<file path="src/rtl/mux_scanner.sv">
// mux_scanner: steps a 4:1 multiplexer through its channels, samples each after a
// settle time, and hands the 4-bit snapshot downstream over valid/ready.
`default_nettype none

module mux_scanner #(
  parameter int DWELL = 2
) (
  input  logic       clk,
  input  logic       rst,
  input  logic       start,
  input  logic       continuous,
  input  logic       signal,
  output logic [1:0] sel,
  output logic [3:0] snap,
  output logic       snap_valid,
  input  logic       snap_ready,
  output logic       changed,
  output logic       busy
);

  typedef enum logic [1:0] {
    IDLE   = 2'd0,
    SETTLE = 2'd1,
    OUTPUT = 2'd2
  } state_t;

  localparam logic [7:0] LAST = 8'(DWELL - 1);

  state_t     state;
  state_t     state_nxt;
  logic [1:0] ch;
  logic [7:0] cnt;
  logic [3:0] shd;
  logic [3:0] prev;
  logic [3:0] shd_done;
  logic       dwell_done;
  logic       handshake;

  assign dwell_done = (cnt == LAST);
  assign handshake  = (state == OUTPUT) && snap_ready;
  assign sel        = (state == SETTLE) ? ch : 2'b00;
  assign busy       = (state != IDLE);

  // Shadow with the bit for the current channel replaced by the live sample,
  // so the final channel lands in snap on the same edge it is sampled.
  always_comb begin
    shd_done     = shd;
    shd_done[ch] = signal;
  end

  always_ff @(posedge clk) begin
    if (rst) state <= IDLE;
    else     state <= state_nxt;
  end

  always_comb begin
    state_nxt = state;
    case (state)
      IDLE:    if (start) state_nxt = SETTLE;
      SETTLE:  if (dwell_done && ch == 2'd3) state_nxt = OUTPUT;
      OUTPUT:  if (snap_ready) state_nxt = continuous ? SETTLE : IDLE;
      default: state_nxt = IDLE;
    endcase
  end

  always_ff @(posedge clk) begin
    if (rst) begin
      ch         <= 2'd0;
      cnt        <= 8'd0;
      shd        <= 4'd0;
      snap       <= 4'd0;
      snap_valid <= 1'b0;
      changed    <= 1'b0;
      prev       <= 4'd0;
    end else begin
      case (state)
        IDLE: begin
          if (start) begin
            ch  <= 2'd0;
            cnt <= 8'd0;
            shd <= 4'd0;
          end
        end
        SETTLE: begin
          if (!dwell_done) begin
            cnt <= cnt + 8'd1;
          end else begin
            shd <= shd_done;
            if (ch != 2'd3) begin
              ch  <= ch + 2'd1;
              cnt <= 8'd0;
            end else begin
              snap       <= shd_done;
              snap_valid <= 1'b1;
              changed    <= (shd_done != prev);
            end
          end
        end
        OUTPUT: begin
          if (handshake) begin
            prev       <= snap;
            snap_valid <= 1'b0;
            if (continuous) begin
              ch  <= 2'd0;
              cnt <= 8'd0;
              shd <= 4'd0;
            end
          end
        end
        default: ;
      endcase
    end
  end

endmodule

`default_nettype wire
</file>
<file path="config.mk">
export PLATFORM = ihp-sg13g2
export DESIGN_NAME = mux_scanner
export DESIGN_NICKNAME = d
export VERILOG_FILES = /design/src/rtl/mux_scanner.sv
export SDC_FILE = /design/constraint.sdc
export NUM_CORES = 1
export LEC_CHECK = 0
export BUFFER_PORTS_ARGS = -buffer_cell sg13g2_buf_2
export CELL_PAD_IN_SITES_DETAIL_PLACEMENT = 2
export CELL_PAD_IN_SITES_GLOBAL_PLACEMENT = 2
export CORE_UTILIZATION = 39
export CTS_CLUSTER_SIZE = 6
export DETAILED_ROUTE_END_ITERATION = 12
export PLACE_DENSITY_LB_ADDON = 0.25
export SETUP_SLACK_MARGIN = 0.05
export SLEW_MARGIN = 20
export SYNTH_ARGS = -nofsm -noshare
export SYNTH_HDL_FRONTEND = slang
export SYNTH_SLANG_ARGS = --single-unit
export TNS_END_PERCENT = 10
</file>
<file path="constraint.sdc">
create_clock -name clk -period 1.31 [get_ports clk]
set_input_delay 0.262 -clock clk [delete_from_list [all_inputs] [get_ports clk]]
set_output_delay 0.262 -clock clk [all_outputs]
set_load 0.02 [all_outputs]
</file>
# After elaboration in Yosys (flattened, before gate mapping)

Index checks and enable logic that the tools add are counted.

$add $sub $neg: 2
Order comparisons: 2
Eq/ne operators: 15
Mux-type cells: 30
Bitwise logic cells: 1
Reductions and logical operators: 14

Operators by type and width:

| cell                                                  | number |
|---|---|
| 2-to-1 mux 8 bit                                      | 5 |
| case mux 8 bit (3 select lines)                       | 1 |
| 2-to-1 mux 2 bit                                      | 9 |
| 2-to-1 mux 4 bit                                      | 4 |
| inequality test 2 bit, second input constant          | 7 |
| case mux 2 bit (3 select lines)                       | 2 |
| case mux 4 bit (3 select lines)                       | 1 |
| AND reduction 5 bit                                   | 2 |
| adder 8 x 1 -> 8 bit, second input constant           | 1 |
| equality test 8 x 1 -> 1 bit, second input constant   | 1 |
| AND reduction 3 bit                                   | 2 |
| AND reduction 6 bit                                   | 1 |
| 2-to-1 mux 1 bit                                      | 5 |
| bitwise mux 4 bit                                     | 1 |
| equality test 2 bit, second input constant            | 2 |
| inequality test 2 x 1 -> 1 bit, second input constant | 2 |
| inequality test 4 bit                                 | 1 |
| AND reduction 4 bit                                   | 1 |
| nonzero test 2 bit                                    | 2 |
| logical AND 1 bit                                     | 3 |
| < comparator 2 x 3 -> 1 bit, second input constant    | 1 |
| inequality test 3 x 2 -> 1 bit, second input constant | 1 |
| nonzero test 3 bit                                    | 1 |
| adder 2 x 1 -> 2 bit, second input constant           | 1 |
| 7 further kinds                                       | 7 |

Flip-flop bits (word level): 26
Logic and storage cells: 72

# Logic depth before layout (Yosys ltp)

Gate-level depths: netlist of the first run.

Word-level depth: 7
Depth in mapped cells: 6

# Worst setup path before layout of the first run

No wires, ideal clock.

Path type: flip-flop to flip-flop
Start: reg state[1]
End: reg cnt[2]
Library setup time: 122 ps
Data arrival time: 986 ps
Setup slack: 202 ps
Stages on the path, launching flop included: 7
Clock period less this slack: 1,108 ps
Path through: dfrbpq_1 nor2b_2 nand3_1 a221oi_1 buf_4 and2_2 o21ai_1

Word-level cells in the longest chain between the ends: 4
Elaborated cells between the ends (all ways): 11
Those cells by class: 6 x eq/ne; 1 x mux; 4 x reduce/logical

RTL lines:

| element                         | line   | RTL |
|---|---|---|
| start, declared                 | 29     | `state_t state;` |
| start signal, assigned          | 53     | `else state <= state_nxt;` |
| equality test 2 bit             | 40, 76 |  |
| logical AND 1 bit               | 40     | `assign handshake = (state == OUTPUT) && snap_ready;` |
| inequality test 2 bit (no line) | --     |  |
| AND reduction 5 bit (no line)   | --     |  |
| end signal, assigned            | 86     | `cnt <= cnt + 8'd1;` |
| end, declared                   | 32     | `logic [7:0] cnt;` |

Parallel ways exist; a longest one is shown, timed or not.
A chain may end at the register's enable or synchronous reset.

# Final worst setup path of the first run

Start: reg state[1]
End: reg cnt[3]

The elaborated chain is that of the path after synthesis.

==> flow_summary.json, run 1 <==
{
  "outcome": "completed",
  "cts_hold_buf": 0,
  "synth_top_area_frac": 0.501,
  "critPathArrivalTime_ns": 1.27,
  "worstSetupEndpointType": "register",
  "start_kind": "register",
  "stdcell_count": 210,
  "critPathKind": "register to register",
  "ys_seq_area_frac": 0.501,
  "tapCellCount": 0,
  "globalRouteOverflowTotal": 0,
  "hold_start": "rst",
  "cts.clk_slew.worst_paths_ns": 0.05,
  "worstMarginPinSlew_ns": 0.220,
  "wire_per_inst_um": 24.9,
  "placement_rows": 20,
  "maxCapViolCount": 0,
  "worst_ir_drop_vdd_mv": 3.40,
  "grt_pass1_vias": 1337,
  "drt-total-wl_mm": 5.24,
  "rsz0062_at_grt": "yes",
  "finalCritPeriodShare": 0.916,
  "path_max_fanout": 8,
  "placed_area_sq_um": 2870,
  "slew_violations": 0,
  "power.total_uw": 1520,
  "clk_latency_ns": 0.20,
  "antenna_found_initial": 0,
  "netlist_instances": 157,
  "drv_fanout": 0,
  "finalSetupTns_ns": 0,
  "maxSlewHeadroom": 0.912,
  "drt-pass1-iter-count": 4,
  "hp-class": "input pin to register",
  "die_x_um": 116,
  "finalInstanceArea_sq_um": 2990,
  "syn-cell-area_sq_um": 2540,
  "vias": 1227,
  "synth-seq-cells": 26,
  "fp.dieH_um": 116,
  "nNetsFinal": 216,
  "dpl.hpwl_mm": 3.94,
  "final.setup_skew_ns": 0.00264,
  "root_buffer": "buf_4",
  "grt_pass1_wl_mm": 8.56,
  "vias_per_cell": 5.84,
  "fmax_ghz": 0.834,
  "grt_max_degree": 9,
  "yosysWarningCount": 1,
  "routabilityCongestion": 0.461,
  "grt_usage": 0.0561,
  "cts.sinks": 26,
  "hold_depth": 2,
  "synth.distinct_cells": 31,
  "clk_path_buf_depth": 2,
  "pre_cts_ws_ns": 0.0122,
  "drive_gt1_frac": 0.148,
  "area_growth_syn_to_layout_pct": 17.8,
  "r2r-start": "state[1]",
  "r2r_setup_slack_ns": 0.11,
  "numPortBuffers": 14,
  "power_density_nw_per_um2": 509,
  "drt_iter0_markers": 60,
  "cts_tree": "done",
  "initial_utilization": 0.419,
  "cts_buffers": 5,
  "ant_nets": 0,
  "io_pins": 15,
  "diodes": 0,
  "avgSynthCellArea_sq_um": 16.2,
  "hold_end": "cnt[1]",
  "drcViolationCount": 0,
  "ys.flop_type": "dfrbpq_1",
  "power_leakage_uw": 0.193,
  "worst_slack_ns": 0.111,
  "cp_data_required_time_ns": 1.38,
  "period_needed_ns": 1.20,
  "hold_viol_final": 0,
  "r2r_cells": 6,
  "setup-violations-final": 0,
  "dieArea_sq_um": 13400,
  "cts.htree.levels": 2,
  "synth_top_cell_by_area": "dfrbpq_1",
  "dp.cells": 200,
  "synth_area_leaders": "dfrbpq_1, a21oi_1, nor2_1",
  "r2r-end": "cnt[3]",
  "core_area_sq_um": 6060
}
flip-flops by register name (all words and copies together) (netlist names):
| signal | count |
|---|---|
| ch | 2 |
| changed | 1 |
| cnt | 8 |
| prev | 4 |
| shd | 4 |
| snap | 4 |
| snap_valid | 1 |
| state | 2 |
cell type report:
cell class                      count  area (sq um)
Fill cell                         415          3070
Sequential cell                    26          1280
Multi-Input combinational cell    117          1180
Timing Repair Buffer               26           216
Tie cell                           26           189
Clock buffer                        5          72.6
Inverter                            8          43.5
Clock inverter                      2          10.9
cells by family after synthesis:
kind of cell | synth area share
compound gates | 0.132
xor+xnor | 0.0229
buf+inv | 0.0350
flops | 0.501
mux | 0.0286
other cells | 0.00286
simple gates | 0.277
power by group:
group / switching [uW] / total, uW / internal, uW
logic: 67.0 / 108 / 40.9
registers: 10.4 / 1100 / 1080
clock network: 174 / 320 / 146
total: 251 / 1520 / 1270
metrics by stage:
| step | hold slack, ns | util |
|---|---|---|
| after floorplan | 0.272 | - |
| after global routing | 0.244 | 0.494 |
| final | 0.238 | 0.494 |
| after detailed placement | 0.303 | 0.473 |
| after global placement | 0.285 | 0.473 |
| after CTS | 0.238 | 0.488 |
critical path, stage by stage, from the launching register on:
cell and delay (ns):
dfrbpq_2 0.24, nor2b_2 0.13, nand3_1 0.11, a221oi_1 0.22
buf_2 0.18, nand3_1 0.11, a21oi_1 0.09
worst max path at each step:
stage                   from  endpoint  slack, ns  cells past startpoint
finish              state[1]    cnt[3]       0.11                      6
global route        state[1]    cnt[3]      -0.02                      6
CTS                 state[0]    sel[1]       0.04                      4
detailed placement  state[1]    cnt[3]       0.01                      6
global placement    state[0]    cnt[5]       0.11                      6
floorplan           state[1]    cnt[2]       0.20                      6
placed cells by master (no fill, tap or decap), drive strengths merged, types with 7 or more instances in the layout:
cell type  synthesis  routed
nor2              16      16
inv                8      10
nand2             13      13
and2               7       7
nand3             10      10
nor3               8       8
buf                5      31
tiehi              1      26
a21oi             19      19
dfrbpq            26      26
layer usage:
| layer | track usage | vias to the layer above | wire length [um] |
|---|---|---|---|
| Metal5 | 0 | - | 0 |
| Metal4 | 0.00350 | 0 | 164 |
| Metal3 | 0.0765 | 20 | 1950 |
| Metal2 | 0.155 | 564 | 3120 |
| Metal1 | - | 643 | - |
cells in the mapped netlist, types with 2 or more instances:
library cell  count
xor2_1            3
nor4_2            2
nor2b_1           5
and2_1            6
nand4_1           3
nand2b_1          6
nor3_1            8
nand3_1          10
mux2_1            4
a221oi_1          4
nand3b_1          2
nor2_1           16
buf_1             3
nand2_1          12
a21oi_1          18
dfrbpq_1         26
o21ai_1           4
inv_1             8
a21o_1            5
what timing repair did:
action,4_1_cts,5_1_grt
setup buffers,0,3
pin swaps,1,2
setup endpoints to repair,6,9
hold endpoints to repair,0,0
resized for setup,2,4
Power figures use the tool's default switching activity.
==> inputs of run 2 (changes only) <==
CORE_UTILIZATION = 42   (was 39)
REMOVE_ABC_BUFFERS = 1   (was default)
clock period = 1.41 ns   (was 1.31 ns; I/O delays follow)
==> run 2 against run 1 <==
  * Utilization is 1.4 points higher
  * Global-route usage is 0.72 points higher
  * Combinational power is 6% lower
  * Register-to-register slack better by 0.03 ns
  * Sequential power is 7% lower
  * Largest power group unchanged
==> flow_summary.json, run 2 (synthesized netlist as in run 1, its figures left out) <==
{
  "drive_gt1_frac": 0.145,
  "metal2Wirelength_mm": 3.10,
  "area_growth_syn_to_layout_pct": 16.7,
  "pre_cts_ws_ns": 0.0963,
  "maxSlewHeadroom": 0.908,
  "tapCellCount": 0,
  "hold_viol_final": 0,
  "nNetsFinal": 213,
  "cts_tree": "done",
  "grt_pass1_vias": 1353,
  "dpl.hpwl_mm": 4.08,
  "drcViolationCount": 0,
  "power.total_uw": 1420,
  "finalSetupTns_ns": 0,
  "fmax_ghz": 0.791,
  "drt-total-wl_mm": 5.29,
  "io_pins": 15,
  "postCtsSetupBuffers": 0,
  "antenna_found_initial": 0,
  "cts.clk_slew.worst_paths_ns": 0.05,
  "start_kind": "register",
  "dp.cells": 200,
  "fp.dieH_um": 113,
  "cts.htree.levels": 2,
  "power_density_nw_per_um2": 477,
  "layout.cells.most_common": "tiehi",
  "hold-worst-slack_ns": 0.256,
  "worst_slack_ns": 0.145,
  "routabilityCongestion": 0.436,
  "cts_hold_buf": 0,
  "drt-pass1-iter-count": 4,
  "initial_utilization": 0.435,
  "critPathArrivalTime_ns": 1.32,
  "worstMarginPinSlew_ns": 0.230,
  "layout_common_cells": "tiehi, dfrbpq_1, a21oi_1",
  "period_needed_ns": 1.26,
  "core_area_sq_um": 5840,
  "die_x_um": 113,
  "wl_metal4_um": 34,
  "path_max_fanout": 8,
  "numPortBuffers": 14,
  "route.metal3.wl_mm": 2.16,
  "power_leakage_uw": 0.182,
  "maxCapViolCount": 0,
  "vias": 1224,
  "regMostFlops": "cnt",
  "globalRouteOverflowTotal": 0,
  "slew_violations": 0,
  "setup-violations-final": 0,
  "drt_iter0_markers": 81,
  "rsz0062_at_grt": "yes",
  "dieArea_sq_um": 12700,
  "cp_data_required_time_ns": 1.47,
  "clk_path_buf_depth": 2,
  "clk_latency_ns": 0.20,
  "placement_rows": 20,
  "grt_pass1_wl_mm": 8.86,
  "ant_nets": 0,
  "outcome": "completed",
  "hp-class": "input pin to register",
  "grt_max_degree": 9,
  "final.setup_skew_ns": 0.00629,
  "cts_buffers": 5,
  "worstSetupEndpointType": "register",
  "stdcell_count": 207,
  "diodes": 0,
  "cts.sinks": 26,
  "finalCritPeriodShare": 0.897,
  "ctsResizeCount": 0,
  "worst_ir_drop_vdd_mv": 3.43,
  "critPathKind": "register to register",
  "grt_usage": 0.0633,
  "root_buffer": "buf_4",
  "largest_register_ffs": 8,
  "drv_fanout": 0,
  "vias_per_cell": 5.91,
  "wire_per_inst_um": 25.5
}
run 2: cell types whose count changed in the layout (fill, tap and decap cells not counted), sizes merged:
cell / before / now
buf: 31 / 28
run 2: per-stage QoR:
| stage | area [sq um] | utilization |
|---|---|---|
| 6_report | 2960 | 0.507 |
| 5_1_grt | 2960 | 0.507 |
| 4_1_cts | 2950 | 0.505 |
| 3_5_place_dp | 2870 | 0.491 |
| 3_3_place_gp | 2870 | 0.491 |
| 2_1_floorplan | 2680 | - |
run 2: path summary, 6_finish.rpt:
kind                 from  endpoint  slack, ns  cells past startpoint
hold / removal        rst    cnt[0]       0.26                      2
setup reg to reg   cnt[1]    cnt[1]       0.15                      6
setup / recovery   cnt[1]    cnt[1]       0.15                      6
hold reg to reg   changed   changed       0.31                      2
run 2: worst max-delay path, stage by stage (launching register included):
cell and delay, ns:
dfrbpq_1 0.23, nor4_2 0.18, and3_2 0.20, a221oi_1 0.12
buf_2 0.15, and2_2 0.11, nor4_2 0.13
run 2: layout make-up:
| cell class | instances | area [sq um] |
|---|---|---|
| fill | 395 | 2880 |
| sequential | 26 | 1280 |
| multi-input combinational | 117 | 1180 |
| timing repair buffer | 23 | 194 |
| tie | 26 | 189 |
| clock buffer | 5 | 72.6 |
| inverter | 8 | 43.5 |
| clock inverter | 2 | 10.9 |
run 2: power breakdown:
part           internal [uW]  total (uW)  switching [uW]
Sequential              1010        1020            9.43
Clock                    136         298             162
Combinational           37.2         101            63.4
Total                   1180        1420             235
run 2: layer usage:
metal,global-route usage,vias up,part of all wire
Metal1,-,637,-
Metal2,0.172,576,0.59
Metal3,0.0912,11,0.41
Metal4,0,0,0.0064
Metal5,0,-,0
==> inputs of run 3 (changes only) <==
REMOVE_ABC_BUFFERS = default   (was 1)
==> run 3 against run 2 <==
  * Flip-flop and latch count is the same
  * Largest cell class unchanged
  * Critical path type is now register to output port
  * Utilization is the same
  * Critical path depth shrank 3
==> flow_summary.json, run 3 (synthesized netlist as in run 1, its figures left out) <==
{
  "ant_nets": 0,
  "path_max_fanout": 7,
  "tapCellCount": 0,
  "root_buffer": "buf_4",
  "hold-worst-slack_ns": 0.246,
  "cts_buffers": 5,
  "grt_pass1_wl_mm": 8.15,
  "wire_per_inst_um": 24.6,
  "largest_register_ffs": 8,
  "drv_fanout": 0,
  "dpl.hpwl_mm": 4.02,
  "slew_violations": 0,
  "fp.dieH_um": 113,
  "stdcell_count": 208,
  "grt_usage": 0.0584,
  "p_sw_uw": 238,
  "numPortBuffers": 14,
  "critPathKind": "register to output port",
  "power.total_uw": 1420,
  "period_needed_ns": 1.28,
  "regMostFlops": "cnt",
  "area_growth_syn_to_layout_pct": 16.7,
  "finalCritPeriodShare": 0.908,
  "hold_viol_final": 0,
  "swShare": 0.168,
  "routabilityCongestion": 0.439,
  "pwr-share-seq": 0.717,
  "placement_rows": 20,
  "outcome": "completed",
  "power_leakage_uw": 0.183,
  "vias_per_cell": 5.75,
  "rsz0062_at_grt": "yes",
  "fmax_ghz": 0.782,
  "cts_tree": "done",
  "io_pins": 15,
  "die_x_um": 113,
  "core_area_sq_um": 5840,
  "vias": 1196,
  "start_kind": "register",
  "clk_latency_ns": 0.20,
  "finalSetupTns_ns": 0,
  "diodes": 0,
  "maxCapViolCount": 0,
  "worstMarginPinSlew_ns": 0.271,
  "worst_ir_drop_vdd_mv": 5.36,
  "globalRouteOverflowTotal": 0,
  "dp.cells": 200,
  "hp-class": "input pin to register",
  "filler_cell_count": 393,
  "worstSetupEndpointType": "output port",
  "drt_iter0_markers": 95,
  "cts.sinks": 26,
  "final.setup_skew_ns": 0.00752,
  "drcViolationCount": 0,
  "critPathArrivalTime_ns": 1.00,
  "combPwrFrac": 0.069,
  "fin_util": 0.507,
  "dieArea_sq_um": 12700,
  "cts.htree.levels": 2,
  "setup-violations-final": 0,
  "drive_gt1_frac": 0.125,
  "layout_common_cells": "dfrbpq_1, tiehi, a21oi_1",
  "grt_pass1_vias": 1296,
  "cp_data_required_time_ns": 1.13,
  "drt-pass1-iter-count": 4,
  "initial_utilization": 0.435,
  "clockPowerShare": 0.214,
  "antenna_found_initial": 0,
  "p_int_uw": 1180,
  "clk_path_buf_depth": 2,
  "maxSlewHeadroom": 0.892,
  "nNetsFinal": 214,
  "power_density_nw_per_um2": 478,
  "drt-total-wl_mm": 5.11,
  "cts.clk_slew.worst_paths_ns": 0.05,
  "grt_max_degree": 9
}
-- run 3: cell types whose count changed in the layout (fill, tap and decap cells not counted), sizes merged --
| cell | delta |
|---|---|
| buf | +1 |
-- run 3: final timing paths --
kind / from / to / slack [ns] / depth (start not counted)
setup / recovery: state[0] / sel[0] / 0.13 / 3
hold reg to reg: shd[0] / shd[0] / 0.31 / 2
setup reg to reg: cnt[1] / cnt[1] / 0.13 / 6
hold / removal: rst / cnt[1] / 0.25 / 2
-- run 3: what timing repair did --
action | CTS | global route
gates resized for setup | 0 | 1
setup buffers | 0 | 1
hold buffers | 0 | 0
endpoints found under the setup margin | 0 | 7
-- run 3: stage by stage --
stage               setup WS, ns  instance area (sq um)
floorplan                  0.302                   2720
global placement           0.164                   2870
detailed placement        0.0714                   2870
CTS                       0.0502                   2950
global route             0.00875                   2960
finish                     0.130                   2960
-- run 3: routing by layer --
layer / vias up / GRT usage / wire length, um / part of all wire
Metal1: 641 / - / - / -
Metal2: 545 / 0.154 / 2940 / 0.58
Metal3: 10 / 0.0878 / 2120 / 0.41
Metal4: 0 / 0 / 51 / 0.010
Metal5: - / 0 / 0 / 0
-- run 3: cell type report --
type | instances | area [sq um] | area share
clock buffer | 5 | 72.6 | 0.0245
clock inverter | 2 | 10.9 | 0.00367
sequential | 26 | 1270 | 0.430
multi-input combinational | 117 | 1180 | 0.397
inverter | 8 | 43.5 | 0.0147
timing repair buffer | 24 | 200 | 0.0673
tie | 26 | 189 | 0.0636
-- run 3: power groups by stage --
stage          registers (uW)  clock network [uW]  logic (uW)
6_report                 1020                 303        98.1
3_5_place_dp             1030                   0        95.4
3_3_place_gp             1030                   0        91.9
5_1_grt                  1020                 345         109
4_1_cts                  1010                 315        95.7
2_1_floorplan            1030                   0        68.9
-- run 3: critical path, cell delays in order (launching register included) --
cell	delay, ns
dfrbpq_1	0.26
nor2b_1	0.29
and2_1	0.15
buf_2	0.10
